===== src/rtl/i2c_pkg.sv =====
// rtl/i2c_pkg.sv - shared types and constants for the I2C target
// Contents:
//   state_t  target protocol state
//   ACK_BIT  bit counter value of the ninth (acknowledge) clock slot
//   BYTE_W   data byte width
package i2c_pkg;

  typedef enum logic [3:0] {
    IDLE,
    ADDR,
    ADDR_ACK,
    WR_DATA,
    WR_ACK,
    RD_LOAD,
    RD_DATA,
    RD_ACK,
    IGNORE
  } state_t;

  localparam logic [3:0] ACK_BIT = 4'd8;
  localparam int         BYTE_W  = 8;

endpackage


===== src/rtl/i2c_sync_edge.sv =====
// rtl/i2c_sync_edge.sv - N-stage input synchronizer with rise/fall detection
// Ports:
//   clk, rst  fabric clock, asynchronous active-high reset
//   din       asynchronous bus level
//   level     synchronized level (resets to 1, idle bus)
//   rise      one-cycle strobe on synchronized 0->1
//   fall      one-cycle strobe on synchronized 1->0
module i2c_sync_edge #(
  parameter int STAGES = 2
) (
  input  logic clk,
  input  logic rst,
  input  logic din,
  output logic level,
  output logic rise,
  output logic fall
);

  logic [STAGES-1:0] chain;
  logic              prev;

  always_ff @(posedge clk or posedge rst) begin
    if (rst) begin
      chain <= '1;
      prev  <= 1'b1;
    end else begin
      chain <= {chain[STAGES-2:0], din};
      prev  <= chain[STAGES-1];
    end
  end

  assign level = chain[STAGES-1];
  assign rise  = level & ~prev;
  assign fall  = ~level & prev;

endmodule


===== src/rtl/i2c_target.sv =====
// rtl/i2c_target.sv - I2C target: START/STOP detect, 7-bit address match, write/read byte streams
// Build option: I2C_TGT_STRETCH_EN holds SCL low in RD_LOAD until rd_valid
// Ports:
//   CLK, RST                    fabric clock, asynchronous active-high reset
//   scl_i, sda_i                bus levels from the IOBUF outputs
//   sda_t, scl_t                IOBUF tristate controls, 1 = release, 0 = pull low
//   wr_data, wr_valid           received write byte and its one-cycle strobe
//   rd_data, rd_valid, rd_ready byte to transmit, consumed on the rd_ready pulse
//   busy                        addressed, transfer in progress
module i2c_target
  import i2c_pkg::*;
#(
  parameter logic [6:0] TGT_ADDR    = 7'h50,
  parameter int         SYNC_STAGES = 2
) (
  input  logic              CLK,
  input  logic              RST,
  input  logic              scl_i,
  input  logic              sda_i,
  output logic              sda_t,
  output logic              scl_t,
  output logic [BYTE_W-1:0] wr_data,
  output logic              wr_valid,
  input  logic [BYTE_W-1:0] rd_data,
  input  logic              rd_valid,
  output logic              rd_ready,
  output logic              busy
);

  localparam logic [3:0] LAST_BIT = 4'd7;

  logic scl_lvl, scl_rise, scl_fall;
  logic sda_lvl, sda_rise, sda_fall;

  i2c_sync_edge #(.STAGES(SYNC_STAGES)) u_scl_sync (
    .clk   (CLK),
    .rst   (RST),
    .din   (scl_i),
    .level (scl_lvl),
    .rise  (scl_rise),
    .fall  (scl_fall)
  );

  i2c_sync_edge #(.STAGES(SYNC_STAGES)) u_sda_sync (
    .clk   (CLK),
    .rst   (RST),
    .din   (sda_i),
    .level (sda_lvl),
    .rise  (sda_rise),
    .fall  (sda_fall)
  );

  // SCL must already have been high for an SDA edge to count as START/STOP.
  // When a stretch release and the first data bit land in the same cycle,
  // the SDA change is then treated as data, not as a bus condition.
  logic start_ev, stop_ev;
  assign start_ev = sda_fall & scl_lvl & ~scl_rise;
  assign stop_ev  = sda_rise & scl_lvl & ~scl_rise;

  state_t            state;
  logic [3:0]        bit_cnt;
  logic [BYTE_W-1:0] shreg;
  logic              rw_bit;

  logic [BYTE_W-1:0] rx_byte;
  logic [3:0]        cnt_next;
  assign rx_byte  = {shreg[BYTE_W-2:0], sda_lvl};
  assign cnt_next = (bit_cnt == ACK_BIT) ? 4'd0 : bit_cnt + 4'd1;

  always_ff @(posedge CLK or posedge RST) begin
    if (RST) begin
      state    <= IDLE;
      bit_cnt  <= 4'd0;
      shreg    <= '0;
      rw_bit   <= 1'b0;
      sda_t    <= 1'b1;
      wr_data  <= '0;
      wr_valid <= 1'b0;
      rd_ready <= 1'b0;
      busy     <= 1'b0;
`ifdef I2C_TGT_STRETCH_EN
      scl_t    <= 1'b1;
`endif
    end else begin
      wr_valid <= 1'b0;
      rd_ready <= 1'b0;
      if (start_ev) begin
        // Repeated START keeps busy; a fresh address phase decides again.
        state   <= ADDR;
        bit_cnt <= 4'd0;
        sda_t   <= 1'b1;
`ifdef I2C_TGT_STRETCH_EN
        scl_t   <= 1'b1;
`endif
      end else if (stop_ev) begin
        state   <= IDLE;
        bit_cnt <= 4'd0;
        sda_t   <= 1'b1;
        busy    <= 1'b0;
`ifdef I2C_TGT_STRETCH_EN
        scl_t   <= 1'b1;
`endif
      end else begin
        if (scl_rise) bit_cnt <= cnt_next;
        case (state)
          ADDR: begin
            if (scl_rise) begin
              shreg <= rx_byte;
              if (bit_cnt == LAST_BIT) begin
                if (shreg[6:0] == TGT_ADDR) begin
                  state  <= ADDR_ACK;
                  busy   <= 1'b1;
                  rw_bit <= sda_lvl;
                end else begin
                  state <= IGNORE;
                  busy  <= 1'b0;
                end
              end
            end
          end
          ADDR_ACK, WR_ACK: begin
            // Counter is 8 at the 8th fall (start of slot), 0 at the 9th fall.
            if (scl_fall) begin
              if (bit_cnt == ACK_BIT) begin
                sda_t <= 1'b0;
              end else begin
                sda_t <= 1'b1;
                state <= (state == ADDR_ACK && rw_bit) ? RD_LOAD : WR_DATA;
              end
            end
          end
          WR_DATA: begin
            if (scl_rise) begin
              shreg <= rx_byte;
              if (bit_cnt == LAST_BIT) begin
                wr_data  <= rx_byte;
                wr_valid <= 1'b1;
                state    <= WR_ACK;
              end
            end
          end
          RD_LOAD: begin
            if (rd_valid) begin
              shreg    <= rd_data;
              sda_t    <= rd_data[BYTE_W-1];
              rd_ready <= 1'b1;
              state    <= RD_DATA;
`ifdef I2C_TGT_STRETCH_EN
              scl_t    <= 1'b1;
`endif
            end else begin
`ifdef I2C_TGT_STRETCH_EN
              scl_t <= 1'b0;
`else
              shreg <= '1;
              sda_t <= 1'b1;
              state <= RD_DATA;
`endif
            end
          end
          RD_DATA: begin
            if (scl_fall) begin
              if (bit_cnt == ACK_BIT) begin
                sda_t <= 1'b1;
                state <= RD_ACK;
              end else begin
                sda_t <= shreg[BYTE_W-2];
                shreg <= {shreg[BYTE_W-2:0], 1'b0};
              end
            end
          end
          RD_ACK: begin
            if (scl_rise && sda_lvl) begin
              state <= IGNORE;
              busy  <= 1'b0;
            end else if (scl_fall) begin
              state <= RD_LOAD;
            end
          end
          default: begin
            sda_t <= 1'b1;
          end
        endcase
      end
    end
  end

`ifndef I2C_TGT_STRETCH_EN
  assign scl_t = 1'b1;
`endif

endmodule


===== config.mk =====
export PLATFORM = ihp-sg13g2
export DESIGN_NAME = i2c_target
export DESIGN_NICKNAME = d
export VERILOG_FILES = /design/src/rtl/i2c_pkg.sv /design/src/rtl/i2c_sync_edge.sv /design/src/rtl/i2c_target.sv
export SDC_FILE = /design/constraint.sdc
export NUM_CORES = 1
export LEC_CHECK = 0
export ABC_AREA = 0
export BUFFER_PORTS_ARGS = -buffer_cell sg13g2_buf_2
export CORE_UTILIZATION = 49
export DETAILED_ROUTE_END_ITERATION = 6
export PLACE_DENSITY = 0.83
export SYNTH_ARGS = -nofsm -noshare
export SYNTH_HDL_FRONTEND = slang
export SYNTH_SLANG_ARGS = --single-unit

===== constraint.sdc =====
create_clock -name CLK -period 3.45 [get_ports CLK]
set_input_delay 0.5175 -clock CLK [delete_from_list [all_inputs] [get_ports CLK]]
set_output_delay 0.5175 -clock CLK [all_outputs]
set_load 0.005 [all_outputs]

# --- After elaboration in Yosys (flattened, before gate mapping) ---
# Cells that the tools add are included.
totals:
  register_bits: 34
  output_inout_bits: 13
  wordCells: 117
classes:
  add_sub_neg: 1
  n_eq_ne: 26
  mux: 47
  bitwise: 15
  n_reduce_logical: 15
ops:
  columns: ["op", "n"]
  rows:
  - ["$mux 4", 17]
  - ["$ne 4x4->1 const B", 8]
  - ["$mux 7", 4]
  - ["$pmux 4 s6", 1]
  - ["$mux 1", 21]
  - ["$pmux 7 s3", 1]
  - ["$eq 4x3->1 const B", 5]
  - ["$reduce_and 6->1", 2]
  - ["$reduce_and 10->1", 1]
  - ["$reduce_and 5->1", 2]
  - ["$ne 3x3->1 const B", 3]
  - ["$reduce_bool 3->1", 3]
  - ["$and 1x1->1", 8]
  - ["$eq 4x2->1 const B", 2]
  - ["$reduce_bool 8->1", 1]
  - ["$eq 7x7->1 const B", 1]
  - ["$not 1->1", 7]
  - ["$ne 5x5->1 const B", 1]
  - ["$add 4x1->4 const B", 1]
  - ["$eq 4x1->1 const B", 1]
  - ["$eq 4x4->1 const B", 1]
  - ["$ne 2x2->1 const B", 2]
  - ["$pmux 1 s4", 1]
  - ["$reduce_or 2->1", 2]
  - ["other kinds (7)", 8]

# --- Longest topological paths before layout ---
# Gate-level depths: netlist of run 1.
logic_depth:
  ltp_word: 8
  mapped_depth: 8
  depth_no_buf: 6

# --- Modules after synthesis ---
# Synthesis of run 1 repeated with hierarchy kept, for this count alone.
hier_totals:
  cells_unflattened: 197
  hier_area_um2: 3289.4
by_module_without_submodules:
  columns: ["mod", "instances", "cells_each", "area_per_inst_um2"]
  rows:
  - ["i2c_target", 1, 181, 2912.0]
  - ["i2c_sync_edge", 2, 8, 188.7]

# --- Worst setup path before layout of run 1 ---
# No wires, ideal clock.
synth_timing:
  kind: "reg2reg"
  start: "register u_sda_sync.chain[1]"
  end: "register shreg[1]"
  setup_time_ps: 122
  arrival_ps: 1083
  required_ps: 3328
  slack_ps: 2245
  stages_incl_launch_ff: 8
  period_less_slack_ps: 1205
  cell_sequence: "dfrbpq_1 xor2_1 and2_1 buf_1 or2_1 nand2b_1 buf_1 mux2_1"
synth_between:
  elab_chain_cells: 6
synth_rtl:
  columns: ["element", "line", "source"]
  rows:
  - ["start, declared", "i2c_sync_edge.sv:19", "logic [STAGES-1:0] chain;"]
  - ["start signal, assigned", "i2c_sync_edge.sv:27", "chain <= {chain[STAGES-2:0], din};"]
  - ["$not 1->1", "i2c_sync_edge.sv:34", "assign fall = ~level & prev;"]
  - ["$and 1x1->1", "i2c_sync_edge.sv:34", null]
  - ["$and 1x1->1 (2 in a row)", "i2c_target.sv:57", "assign start_ev = sda_fall & scl_lvl & ~scl_rise;"]
  - ["$not 1->1 (no line)", null, null]
  - ["$reduce_and 6->1 (no line) *", null, null]
  - ["end signal, assigned", "i2c_target.sv:108", "shreg <= rx_byte;"]
  - ["end signal, assigned", "i2c_target.sv:134", "shreg <= rx_byte;"]
  - ["end signal, assigned", "i2c_target.sv:144", "shreg <= rd_data;"]
  - ["end, declared", "i2c_target.sv:62", "logic [BYTE_W-1:0] shreg;"]
# Mark *: on every way between the ends. The rest lies on a longest branch, timed or not.
# A chain may end at the register's enable or synchronous reset.

# --- Final worst setup path of run 1 ---
layout_timing:
  start: "register u_scl_sync.prev"
  end: "register wr_data[7]"
layout_between:
  elab_chain_cells: 6
layout_rtl:
  columns: ["element", "line", "source"]
  rows:
  - ["start, declared", "i2c_sync_edge.sv:20", "logic prev;"]
  - ["start signal, assigned", "i2c_sync_edge.sv:28", "prev <= chain[STAGES-1];"]
  - ["$not 1->1 *", "i2c_sync_edge.sv:33", "assign rise = level & ~prev;"]
  - ["$and 1x1->1 *", "i2c_sync_edge.sv:33", null]
  - ["$not 1->1", "i2c_target.sv:57, i2c_target.sv:58", null]
  - ["$and 1x1->1, on equally long branches", "i2c_target.sv:58, i2c_target.sv:57", null]
  - ["$not 1->1 (no line)", null, null]
  - ["$reduce_and 5->1 (no line) *", null, null]
  - ["end signal, assigned", "i2c_target.sv:136", "wr_data <= rx_byte;"]
  - ["end, declared", "i2c_target.sv:22", "output logic [BYTE_W-1:0] wr_data,"]
# Marked as above.

==> summary.md, run 1 <==
| Metric | Value |
|---|---|
| Routability cong. | `0.4708` |
| GRT Resource Usage Total | `0.05996` |
| Switching power | `0.2024 mW` |
| Hold path depth | `0` |
| Synth Register Bits | `34` |
| TAP cells | `0` |
| PortBufs | `24` |
| Status | `finished clean` |
| Num Clock Sinks | `34` |
| Clock-pin slew on the worst setup and hold paths | `40 ps` |
| Top-area cell type share of the netlist area | `0.5016` |
| Synth Cell Area | `0.003320 mm2` |
| N_diodes | `0` |
| FP Rows | `21` |
| CP required | `3550 ps` |
| DPL Wire Length | `4.236 mm` |
| R2r worst-path depth | `6` |
| Endpoint, Worst Hold | `u_sda_sync.chain[1]$_DFF_PP1_` |
| Synth area leader | `dfrbpq_1` |
| Critical path type | `flip-flop to flip-flop` |
| Max-fanout violation count | `0` |
| Max incr delay on CP | `270 ps` |
| Post-synth top cells | `dfrbpq_1, a21oi_1, inv_1, mux2_1, nor2_1` |
| Synth area leaders | `dfrbpq_1, mux2_1, a21oi_1, nor3_1, o21ai_1` |
| Number of nets in the layout | `254` |
| Max Cap Viol | `0` |
| Setup TNS | `0 ps` |
| Final Hold Fails | `0` |
| Reg-to-Reg Start | `u_scl_sync.prev$_DFF_PP1_` |
| Fill count | `344` |
| Count leader, synth | `dfrbpq_1` |
| Die X | `117.3 um` |
| Share of power burned in registers | `0.666` |
| Setup bufs post-CTS | `0` |
| Area taken by multi-input logic gates | `0.001452 mm2` |
| Reg-to-reg slack, setup | `1920 ps` |
| Ys flop type | `dfrbpq_1` |
| Max-Slew Margin vs Limit | `0.8818` |
| P_int | `0.7679 mW` |
| First-pass GRT wire length | `9.216 mm` |
| Detail Route Antenna Nets | `0` |
| Minimum clock period | `1529 ps` |
| PD cells | `261.9 mW/mm2` |
| Synth warn | `1` |
| Worst slew pin tran | `296.3 ps` |
| # hold bufs at CTS | `0` |
| Largest net degree at the start of global routing | `9` |
| Hold crit path type | `flip-flop to flip-flop` |
| Post-layout util | `0.5720` |
| Share of layout cells above drive strength 1 | `0.1510` |
| Critical Path AT | `1630 ps` |
| Worst Skew | `7.530 ps` |
| Post-synthesis sequential area ratio | `0.5016` |
| Initial DRC count | `122` |
| Vias in the first global route | `1555` |
| Final period util | `0.4431` |
| Core area | `0.006477 mm2` |
| Die area | `0.01376 mm2` |
| Gates resized, CTS repair | `0` |
| Clock Tree Buf Depth | `2` |
| Clock share of power | `0.203` |
| Setup violations, final | `0` |
| Synthesized instance count | `202` |
| H-tree Lvls | `3` |
| Peak supply drop | `3056 uV` |
| Drt pass-1 iters | `4` |
| Die height | `117.3 um` |
| Part of the power in combinational logic | `0.131` |
| Routed wire length | `5.571 mm` |
| DR vias | `1520` |
| Post-synth cell types | `28` |
| Synthesized area per cell | `16.44 um2` |
| Gr ovfl total | `0` |
| Slew Viols, Final | `0` |
| Fmax | `0.6542 GHz` |
| CTS Buf Count | `9` |
| WL/cell | `22.74 um` |
| Io pins | `26` |
| FF/Latch Area | `0.001666 mm2` |
| RSZ-0062 raised after global routing | `false` |
| Initial antenna violation count | `0` |
| Vias/cell | `6.204` |
| Crit Reg-Reg Endpoint | `wr_data[7]$_DFFE_PP0P_` |
| Root buf cell | `buf_4` |
| Starting Density | `0.5126` |
| Worst-path cell chain | `nor2b_2 > nand4_1 > nor2_1 > nand2_1 > buf_1 > mux2_1` |
| Switching share of power | `0.2085` |
| Critical Path Sink Type | `flip-flop` |
| CP max FO | `7` |
| Crit-path slowest cell | `nand4_1` |
| CTS tree | `done` |
| # DRC | `0` |
| Critical Path Source Type | `flip-flop` |
| Area growth syn-to-layout | `11.58%` |
| Syn Nets | `215` |
| HP Start | `u_sda_sync.chain[0]$_DFF_PP1_` |
| Leak | `192.8 nW` |
| Clock Latency Late Sink | `220 ps` |
-- worst max-delay path, delay by kind of cell, from the launching register on --
| family | cells | cell delay (ps) |
|---|---|---|
| flops | 1 | 230 |
| buf+inv | 1 | 190 |
| simple gates | 4 | 820 |
| mux | 1 | 160 |
-- power by group through the flow --
stage	Clock [mW]	Combinational, mW	Sequential (mW)
5_1_grt	0.218	0.143	0.653
6_report	0.197	0.127	0.647
3_3_place_gp	0	0.123	0.651
4_1_cts	0.201	0.126	0.648
2_1_floorplan	0	0.108	0.639
3_5_place_dp	0	0.125	0.654
-- routing by layer --
layer | global-route usage | routed length (um) | vias to the layer above | share of wire
Metal5 | 0 | 20 | - | 0.0036
Metal4 | 0.002075 | 308 | 3 | 0.055
Metal3 | 0.09135 | 2427 | 59 | 0.44
Metal2 | 0.1549 | 2814 | 659 | 0.51
Metal1 | - | - | 799 | -
-- logic make-up (layout without fill, tap and decap cells) --
logic type,Yosys count,in the layout,synth area share
flops,34,34,0.5016
compound gates,40,40,0.1180
simple gates,78,78,0.2087
mux,17,17,0.09290
xor+xnor,4,4,0.01749
other cells,1,1,0.002186
buf+inv,28,71,0.05902
-- how the worst max path moves through the flow --
| stage | start | end | slack (ps) | cells past startpoint |
|---|---|---|---|---|
| 3_3_place_gp | u_scl_sync.prev$_DFF_PP1_ | wr_data[7]$_DFFE_PP0P_ | 2050 | 6 |
| 5_1_grt | u_scl_sync.prev$_DFF_PP1_ | wr_data[7]$_DFFE_PP0P_ | 1760 | 6 |
| 6_report | u_scl_sync.prev$_DFF_PP1_ | wr_data[7]$_DFFE_PP0P_ | 1920 | 6 |
| 2_1_floorplan | RST | bit_cnt[0]$_DFFE_PP0P_ | 2140 | 1 |
| 3_5_place_dp | u_scl_sync.prev$_DFF_PP1_ | wr_data[7]$_DFFE_PP0P_ | 1940 | 6 |
| 4_1_cts | u_scl_sync.prev$_DFF_PP1_ | wr_data[7]$_DFFE_PP0P_ | 1930 | 6 |
-- registers in the layout, indices dropped and copies added (netlist names), 2 cells and up --
| signal | cells |
|---|---|
| wr_data | 8 |
| u_scl_sync.chain | 2 |
| bit_cnt | 4 |
| shreg | 7 |
| state | 4 |
| u_sda_sync.chain | 2 |
-- cell type report --
class	instances	share of cell area
clock buffer	9	0.03526
tie	1	0.001959
clock inverter	6	0.008815
sequential	34	0.4496
multi-input combinational	139	0.3918
timing repair buffer	38	0.08619
inverter	18	0.02644
-- per-stage QoR --
stage          hold WS [ps]  total power, mW  instance area [um2]  instances  worst slack (ps)
2_1_floorplan         183.6           0.7464                 3320        202              2135
3_3_place_gp          187.3           0.7740                 3542        230              2049
3_5_place_dp          186.0           0.7786                 3542        230              1944
4_1_cts               198.0           0.9743                 3705        245              1929
5_1_grt               204.7            1.014                 3705        245              1763
6_report              197.6           0.9704                 3705        245              1921
-- layout by cell type, fill, tap and decap left out --
| cell | n |
|---|---|
| nand2b_1 | 6 |
| o21ai_1 | 14 |
| a221oi_1 | 4 |
| nor4_1 | 5 |
| tiehi | 1 |
| nor3_2 | 1 |
| nand2_1 | 13 |
| buf_4 | 9 |
| or3_2 | 1 |
| nand3_1 | 4 |
| nand3b_1 | 1 |
| a21oi_1 | 20 |
| mux2_1 | 17 |
| nor3_1 | 14 |
| nand4_1 | 3 |
| a22oi_1 | 1 |
| nor2b_1 | 6 |
| nor2b_2 | 1 |
| buf_2 | 24 |
| nor2_1 | 16 |
| dfrbpq_1 | 34 |
| buf_1 | 14 |
| or3_1 | 1 |
| xor2_1 | 4 |
| or2_1 | 4 |
| and2_1 | 2 |
| inv_1 | 24 |
| a21oi_2 | 1 |
Power figures use the tool's default switching activity.
==> inputs of run 2 (changes only) <==
ABC_AREA = 1   (was 0)
clock period = 1.6 ns   (was 3.45 ns; I/O delays follow)
==> run 2 against run 1 <==
Against the previous run: synthesized cell count up 15%; worst setup slack worse by 1600 ps; highest routed layer unchanged; critical path type unchanged; synthesized area down 0.60%; critical endpoint is now shreg[5]$_DFFE_PP0P_; largest power group unchanged.
==> summary.md, run 2 <==
| Metric | Value |
|---|---|
| Setup violations, final | `0` |
| Top-area cell type share of the netlist area | `0.5047` |
| Hold crit path type | `primary input to flip-flop` |
| Die area | `0.01371 mm2` |
| Clock-pin slew on the worst setup and hold paths | `40 ps` |
| Die height | `117.1 um` |
| Gates resized, CTS repair | `0` |
| Syn Nets | `246` |
| Area growth syn-to-layout | `11.71%` |
| Fmax | `0.7659 GHz` |
| Worst slew pin tran | `237.7 ps` |
| Compound-Gate Fraction of Synth Area | `0.09888` |
| Io pins | `26` |
| Top flop regs | `wr_data (8), shreg (7)` |
| Post-synth cell types | `22` |
| Max reg flops | `8` |
| Vias in the first global route | `1594` |
| Vias/cell | `5.834` |
| Final Hold Fails | `0` |
| Peak supply drop | `5780 uV` |
| First-pass GRT wire length | `9.496 mm` |
| Synth warn | `1` |
| Largest net degree at the start of global routing | `9` |
| Final hold slack | `119.7 ps` |
| Critical path type | `flip-flop to flip-flop` |
| Gr ovfl total | `0` |
| Status | `finished clean` |
| Largest family of logic cells by synthesized area | `simple AND/OR/NAND/NOR gates` |
| Synthesized area per cell | `14.16 um2` |
| TAP cells | `0` |
| Initial DRC count | `125` |
| Post-synth top cells | `nand2_1, nor2_1, dfrbpq_1, inv_1, nand3_1` |
| # DRC | `0` |
| Die X | `117.1 um` |
| GRT Resource Usage Total | `0.06231` |
| Synth Register Bits | `34` |
| H-tree Lvls | `3` |
| Largest register by flop count | `wr_data` |
| DPL Wire Length | `4.659 mm` |
| CP max FO | `7` |
| Drt pass-1 iters | `4` |
| Count leader, synth | `nand2_1` |
| Routability cong. | `0.5307` |
| Core area | `0.006477 mm2` |
| RSZ-0062 raised after global routing | `false` |
| Share of layout cells above drive strength 1 | `0.1913` |
| Synth Cell Area | `0.003300 mm2` |
| Slew Viols, Final | `0` |
| Root buf cell | `buf_4` |
| CTS tree | `done` |
| DR vias | `1616` |
| Critical Path AT | `1400 ps` |
| FP Rows | `21` |
| Starting Density | `0.5095` |
| Number of nets in the layout | `286` |
| Clock Tree Buf Depth | `2` |
| Post-synthesis sequential area ratio | `0.5047` |
| Synth area leader | `dfrbpq_1` |
| Worst Skew | `5.911 ps` |
| Max-Slew Margin vs Limit | `0.9052` |
| Initial antenna violation count | `0` |
| Setup bufs post-CTS | `0` |
| XOR/XNOR share of the synthesized area | `0` |
| PortBufs | `24` |
| PD cells | `547.9 mW/mm2` |
| Ys flop type | `dfrbpq_1` |
| Leak | `187.8 nW` |
| Synth area leaders | `dfrbpq_1, nand2_1, nor2_1, inv_1, nand3_1` |
| Area share of and/or/nand/nor cells after synthesis | `0.3084` |
| CP required | `1700 ps` |
| Max-fanout violation count | `0` |
| Routed wire length | `5.901 mm` |
| Detail Route Antenna Nets | `0` |
| N_diodes | `0` |
| Critical Path Sink Type | `flip-flop` |
| CTS Buf Count | `9` |
| Synthesized instance count | `233` |
| Setup TNS | `0 ps` |
| Critical Path Source Type | `flip-flop` |
| # hold bufs at CTS | `0` |
| Final period util | `0.8160` |
| Max Cap Viol | `0` |
| Clock Latency Late Sink | `220 ps` |
| WL/cell | `21.30 um` |
| Commonest non-fill, non-tap cell in the layout | `nand2_1` |
| Minimum clock period | `1306 ps` |
| Commonest cells after routing, fill and taps aside | `nand2_1, nor2_1, inv_1, dfrbpq_1, buf_2` |
| Multiplexer share of the synthesized area | `0` |
| Num Clock Sinks | `34` |
-- run 2: worst max-delay path, stage by stage, from the launching register on --
cell and delay, ps:
dfrbpq_1 260, inv_8 50, nand2_1 70, nor2_1 180, nor2_1 110, o21ai_1 70
nand2_2 100, inv_2 70, buf_1 150, nand2_1 80, o21ai_1 40
-- run 2: cell type report --
class                           instances  area, um2
Inverter                               36      228.6
Timing Repair Buffer                   32      277.6
Clock inverter                          6      32.66
Clock buffer                            9      130.6
Multi-Input combinational cell        159       1344
Tie cell                                1      7.258
Fill cell                             377       2791
Sequential cell                        34       1666
-- run 2: path summary, 6_finish.rpt --
check,from,to,slack [ps],cells past startpoint
hold / removal,sda_i,u_sda_sync.chain[0]$_DFF_PP1_,120,2
setup reg to reg,state[1]$_DFFE_PP0P_,shreg[5]$_DFFE_PP0P_,290,10
hold reg to reg,u_sda_sync.chain[0]$_DFF_PP1_,u_sda_sync.chain[1]$_DFF_PP1_,200,0
setup / recovery,state[1]$_DFFE_PP0P_,shreg[5]$_DFFE_PP0P_,290,10
min in group asynchronous,RST,wr_data[6]$_DFFE_PP0P_,340,2
max in group asynchronous,RST,wr_valid$_DFF_PP0_,830,4
-- run 2: where the power goes --
part	internal, mW	switching (mW)
Combinational	0.0934	0.158
Clock	0.217	0.205
Sequential	1.31	0.0412
Total	1.62	0.404
-- run 2: logic make-up (layout without fill, tap and decap cells) --
family,count (synthesis),after routing
other,1,1
buffers and inverters,39,83
flip-flops,34,34
AND/OR/NAND/NOR,125,125
AO/OA/AOI/OAI,34,34
-- run 2: through the flow --
| stage | setup slack, ps | util | power [mW] | std cells | cell area [um2] |
|---|---|---|---|---|---|
| after floorplan | 562.5 | - | 1.537 | 233 | 3300 |
| after global placement | 379.4 | 0.5440 | 1.603 | 262 | 3524 |
| after detailed placement | 335.3 | 0.5440 | 1.610 | 262 | 3524 |
| after CTS | 316.8 | 0.5692 | 2.032 | 277 | 3687 |
| after global routing | 174.9 | 0.5692 | 2.109 | 277 | 3687 |
| final | 294.3 | 0.5692 | 2.020 | 277 | 3687 |
-- run 2: metal layers --
layer / wire, um / GRT usage / vias up / part of all wire
Metal5: 8 / 0 / - / 0.0014
Metal4: 202 / 0.0003476 / 2 / 0.034
Metal3: 2585 / 0.09741 / 53 / 0.44
Metal2: 3105 / 0.1595 / 709 / 0.53
Metal1: - / - / 852 / -
==> inputs of run 3 (changes only) <==
PLACE_DENSITY = 0.86   (was 0.83)
clock period = 1.1 ns   (was 1.6 ns; I/O delays follow)
==> run 3 against run 2 <==
Against the previous run: clock power increased by 45%; die area did not move; critical path type unchanged; critical path depth stayed put; core utilization grew 6.3 points; final area grew 11%; register-to-register slack got worse by 250 ps; non-clock buffer count grew 27; sequential cell count did not move.
==> summary.md, run 3 (same netlist as run 2, synthesis figures left out) <==
| Metric | Value |
|---|---|
| First-pass GRT wire length | `10.14 mm` |
| Clock share of power | `0.204` |
| Design Area, Final | `0.004093 mm2` |
| Number of nets in the layout | `313` |
| Critical path type | `flip-flop to flip-flop` |
| TAP cells | `0` |
| Fmax | `0.9514 GHz` |
| Max incr delay on CP | `230 ps` |
| DPL Wire Length | `4.892 mm` |
| Die height | `117.1 um` |
| Clock Latency Late Sink | `230 ps` |
| Core area | `0.006477 mm2` |
| Power Total | `3.018 mW` |
| H-tree Lvls | `3` |
| Routed wire length | `6.768 mm` |
| Worst Slack Setup Final | `48.93 ps` |
| Vias in the first global route | `1745` |
| Placed Cells | `280` |
| Critical Path AT | `1160 ps` |
| Die X | `117.1 um` |
| Top flop regs | `wr_data (8), shreg (7)` |
| DR vias | `1757` |
| Drt pass-1 iters | `4` |
| Commonest cells after routing, fill and taps aside | `buf_2, nand2_1, inv_1, nor2_1, dfrbpq_1` |
| Worst Skew | `12.67 ps` |
| Share of layout cells above drive strength 1 | `0.3520` |
| Gr ovfl total | `0` |
| CTS tree | `done` |
| Max reg flops | `8` |
| Fill count | `327` |
| Vias/cell | `5.780` |
| R2r worst-path depth | `10` |
| Leak | `174.8 nW` |
| Largest register by flop count | `wr_data` |
| CP max FO | `4` |
| Starting Density | `0.5095` |
| Switching share of power | `0.2095` |
| P_int | `2.386 mW` |
| Initial antenna violation count | `0` |
| Io pins | `26` |
| Worst slew pin tran | `231.2 ps` |
| Initial DRC count | `176` |
| Largest net degree at the start of global routing | `9` |
| GRT Resource Usage Total | `0.06664` |
| Switching power | `0.6322 mW` |
| Max-fanout violation count | `0` |
| Worst-path cell chain | `nand2_2 > buf_8 > nor2_2 > nand2_2 > nor2_2 > nor2_2 > nand3_1 > nand2_1 > nand2_1 > nand2_1` |
| CP required | `1210 ps` |
| Layout Cells excl Fill | `304` |
| Levels on crit path | `10` |
| Hold crit path type | `primary input to flip-flop` |
| Commonest non-fill, non-tap cell in the layout | `buf_2` |
| Setup violations, final | `0` |
| Slew Viols, Final | `0` |
| PD cells | `737.3 mW/mm2` |
| Post-layout util | `0.6319` |
| Delay-heaviest family, CP | `simple AND/OR/NAND/NOR gates` |
| PortBufs | `24` |
| RSZ-0062 raised after global routing | `true` |
| Critical Path Sink Type | `flip-flop` |
| Num Clock Sinks | `34` |
| Final period util | `0.9555` |
| N_diodes | `0` |
| Place WS | `-51.87 ps` |
| Reg-to-reg slack, setup | `50 ps` |
| Clock Tree Buf Depth | `2` |
| Crit path buffers/inverters | `1` |
| Part of the power in combinational logic | `0.142` |
| # DRC | `0` |
| Detail Route Antenna Nets | `0` |
| Status | `finished clean` |
| Final hold slack | `45.61 ps` |
| Crit-path slowest cell | `dfrbpq_2` |
| Max-Slew Margin vs Limit | `0.9078` |
| Share of power burned in registers | `0.655` |
| Routability cong. | `0.4790` |
| Minimum clock period | `1051 ps` |
| Hold path depth | `2` |
| Dpl cell area | `0.003690 mm2` |
| Die area | `0.01371 mm2` |
| Root buf cell | `buf_4` |
| Area growth syn-to-layout | `24.02%` |
| Clock-pin slew on the worst setup and hold paths | `40 ps` |
| Peak supply drop | `13070 uV` |
| Final Hold Fails | `0` |
| WL/cell | `22.26 um` |
| FP Rows | `21` |
| Critical Path Source Type | `flip-flop` |
| Setup TNS | `0 ps` |
| Max Cap Viol | `0` |
| CTS Buf Count | `9` |
[run 3: area by class of cell]
class	count	area, um2	share of cell area
Clock buffer	9	130.6	0.03191
Clock inverter	6	32.66	0.007979
Inverter	36	243.1	0.05940
Multi-Input combinational cell	159	1442	0.3524
Sequential cell	34	1684	0.4113
Tie cell	1	7.258	0.001773
Timing Repair Buffer	59	553.4	0.1352
[run 3: repair_timing]
action,4_1_cts,5_1_grt
setup endpoints to repair,7,21
pin swaps,1,11
gates resized for setup,5,47
gates cloned,0,0
hold buffers,0,0
setup buffers,2,7
[run 3: metal layers]
layer | share of wire | wire length [um] | vias to the layer above | track usage
Metal4 | 0.062 | 419 | 4 | 0
Metal1 | - | - | 904 | -
Metal2 | 0.53 | 3584 | 770 | 0.1686
Metal5 | 0.0013 | 9 | - | 0
Metal3 | 0.41 | 2756 | 79 | 0.1060
[run 3: worst paths after layout]
kind                                                 end                     startpoint
max                                 state[0]$_DFFE_PP0P_           state[1]$_DFFE_PP0P_
min                        u_sda_sync.chain[0]$_DFF_PP1_                          sda_i
max reg2reg                         state[0]$_DFFE_PP0P_           state[1]$_DFFE_PP0P_
min reg2reg                u_scl_sync.chain[1]$_DFF_PP1_  u_scl_sync.chain[0]$_DFF_PP1_
max in group asynchronous         bit_cnt[1]$_DFFE_PP0P_                            RST
min in group asynchronous  u_scl_sync.chain[1]$_DFF_PP1_                            RST
[run 3: power by group through the flow]
| stage | sequential, mW | combinational (mW) | clock, mW |
|---|---|---|---|
| 3_3_place_gp | 1.97 | 0.370 | 0 |
| 4_1_cts | 1.96 | 0.391 | 0.627 |
| 3_5_place_dp | 1.98 | 0.379 | 0 |
| 5_1_grt | 1.99 | 0.473 | 0.690 |
| 6_report | 1.98 | 0.427 | 0.614 |
| 2_1_floorplan | 1.96 | 0.272 | 0 |
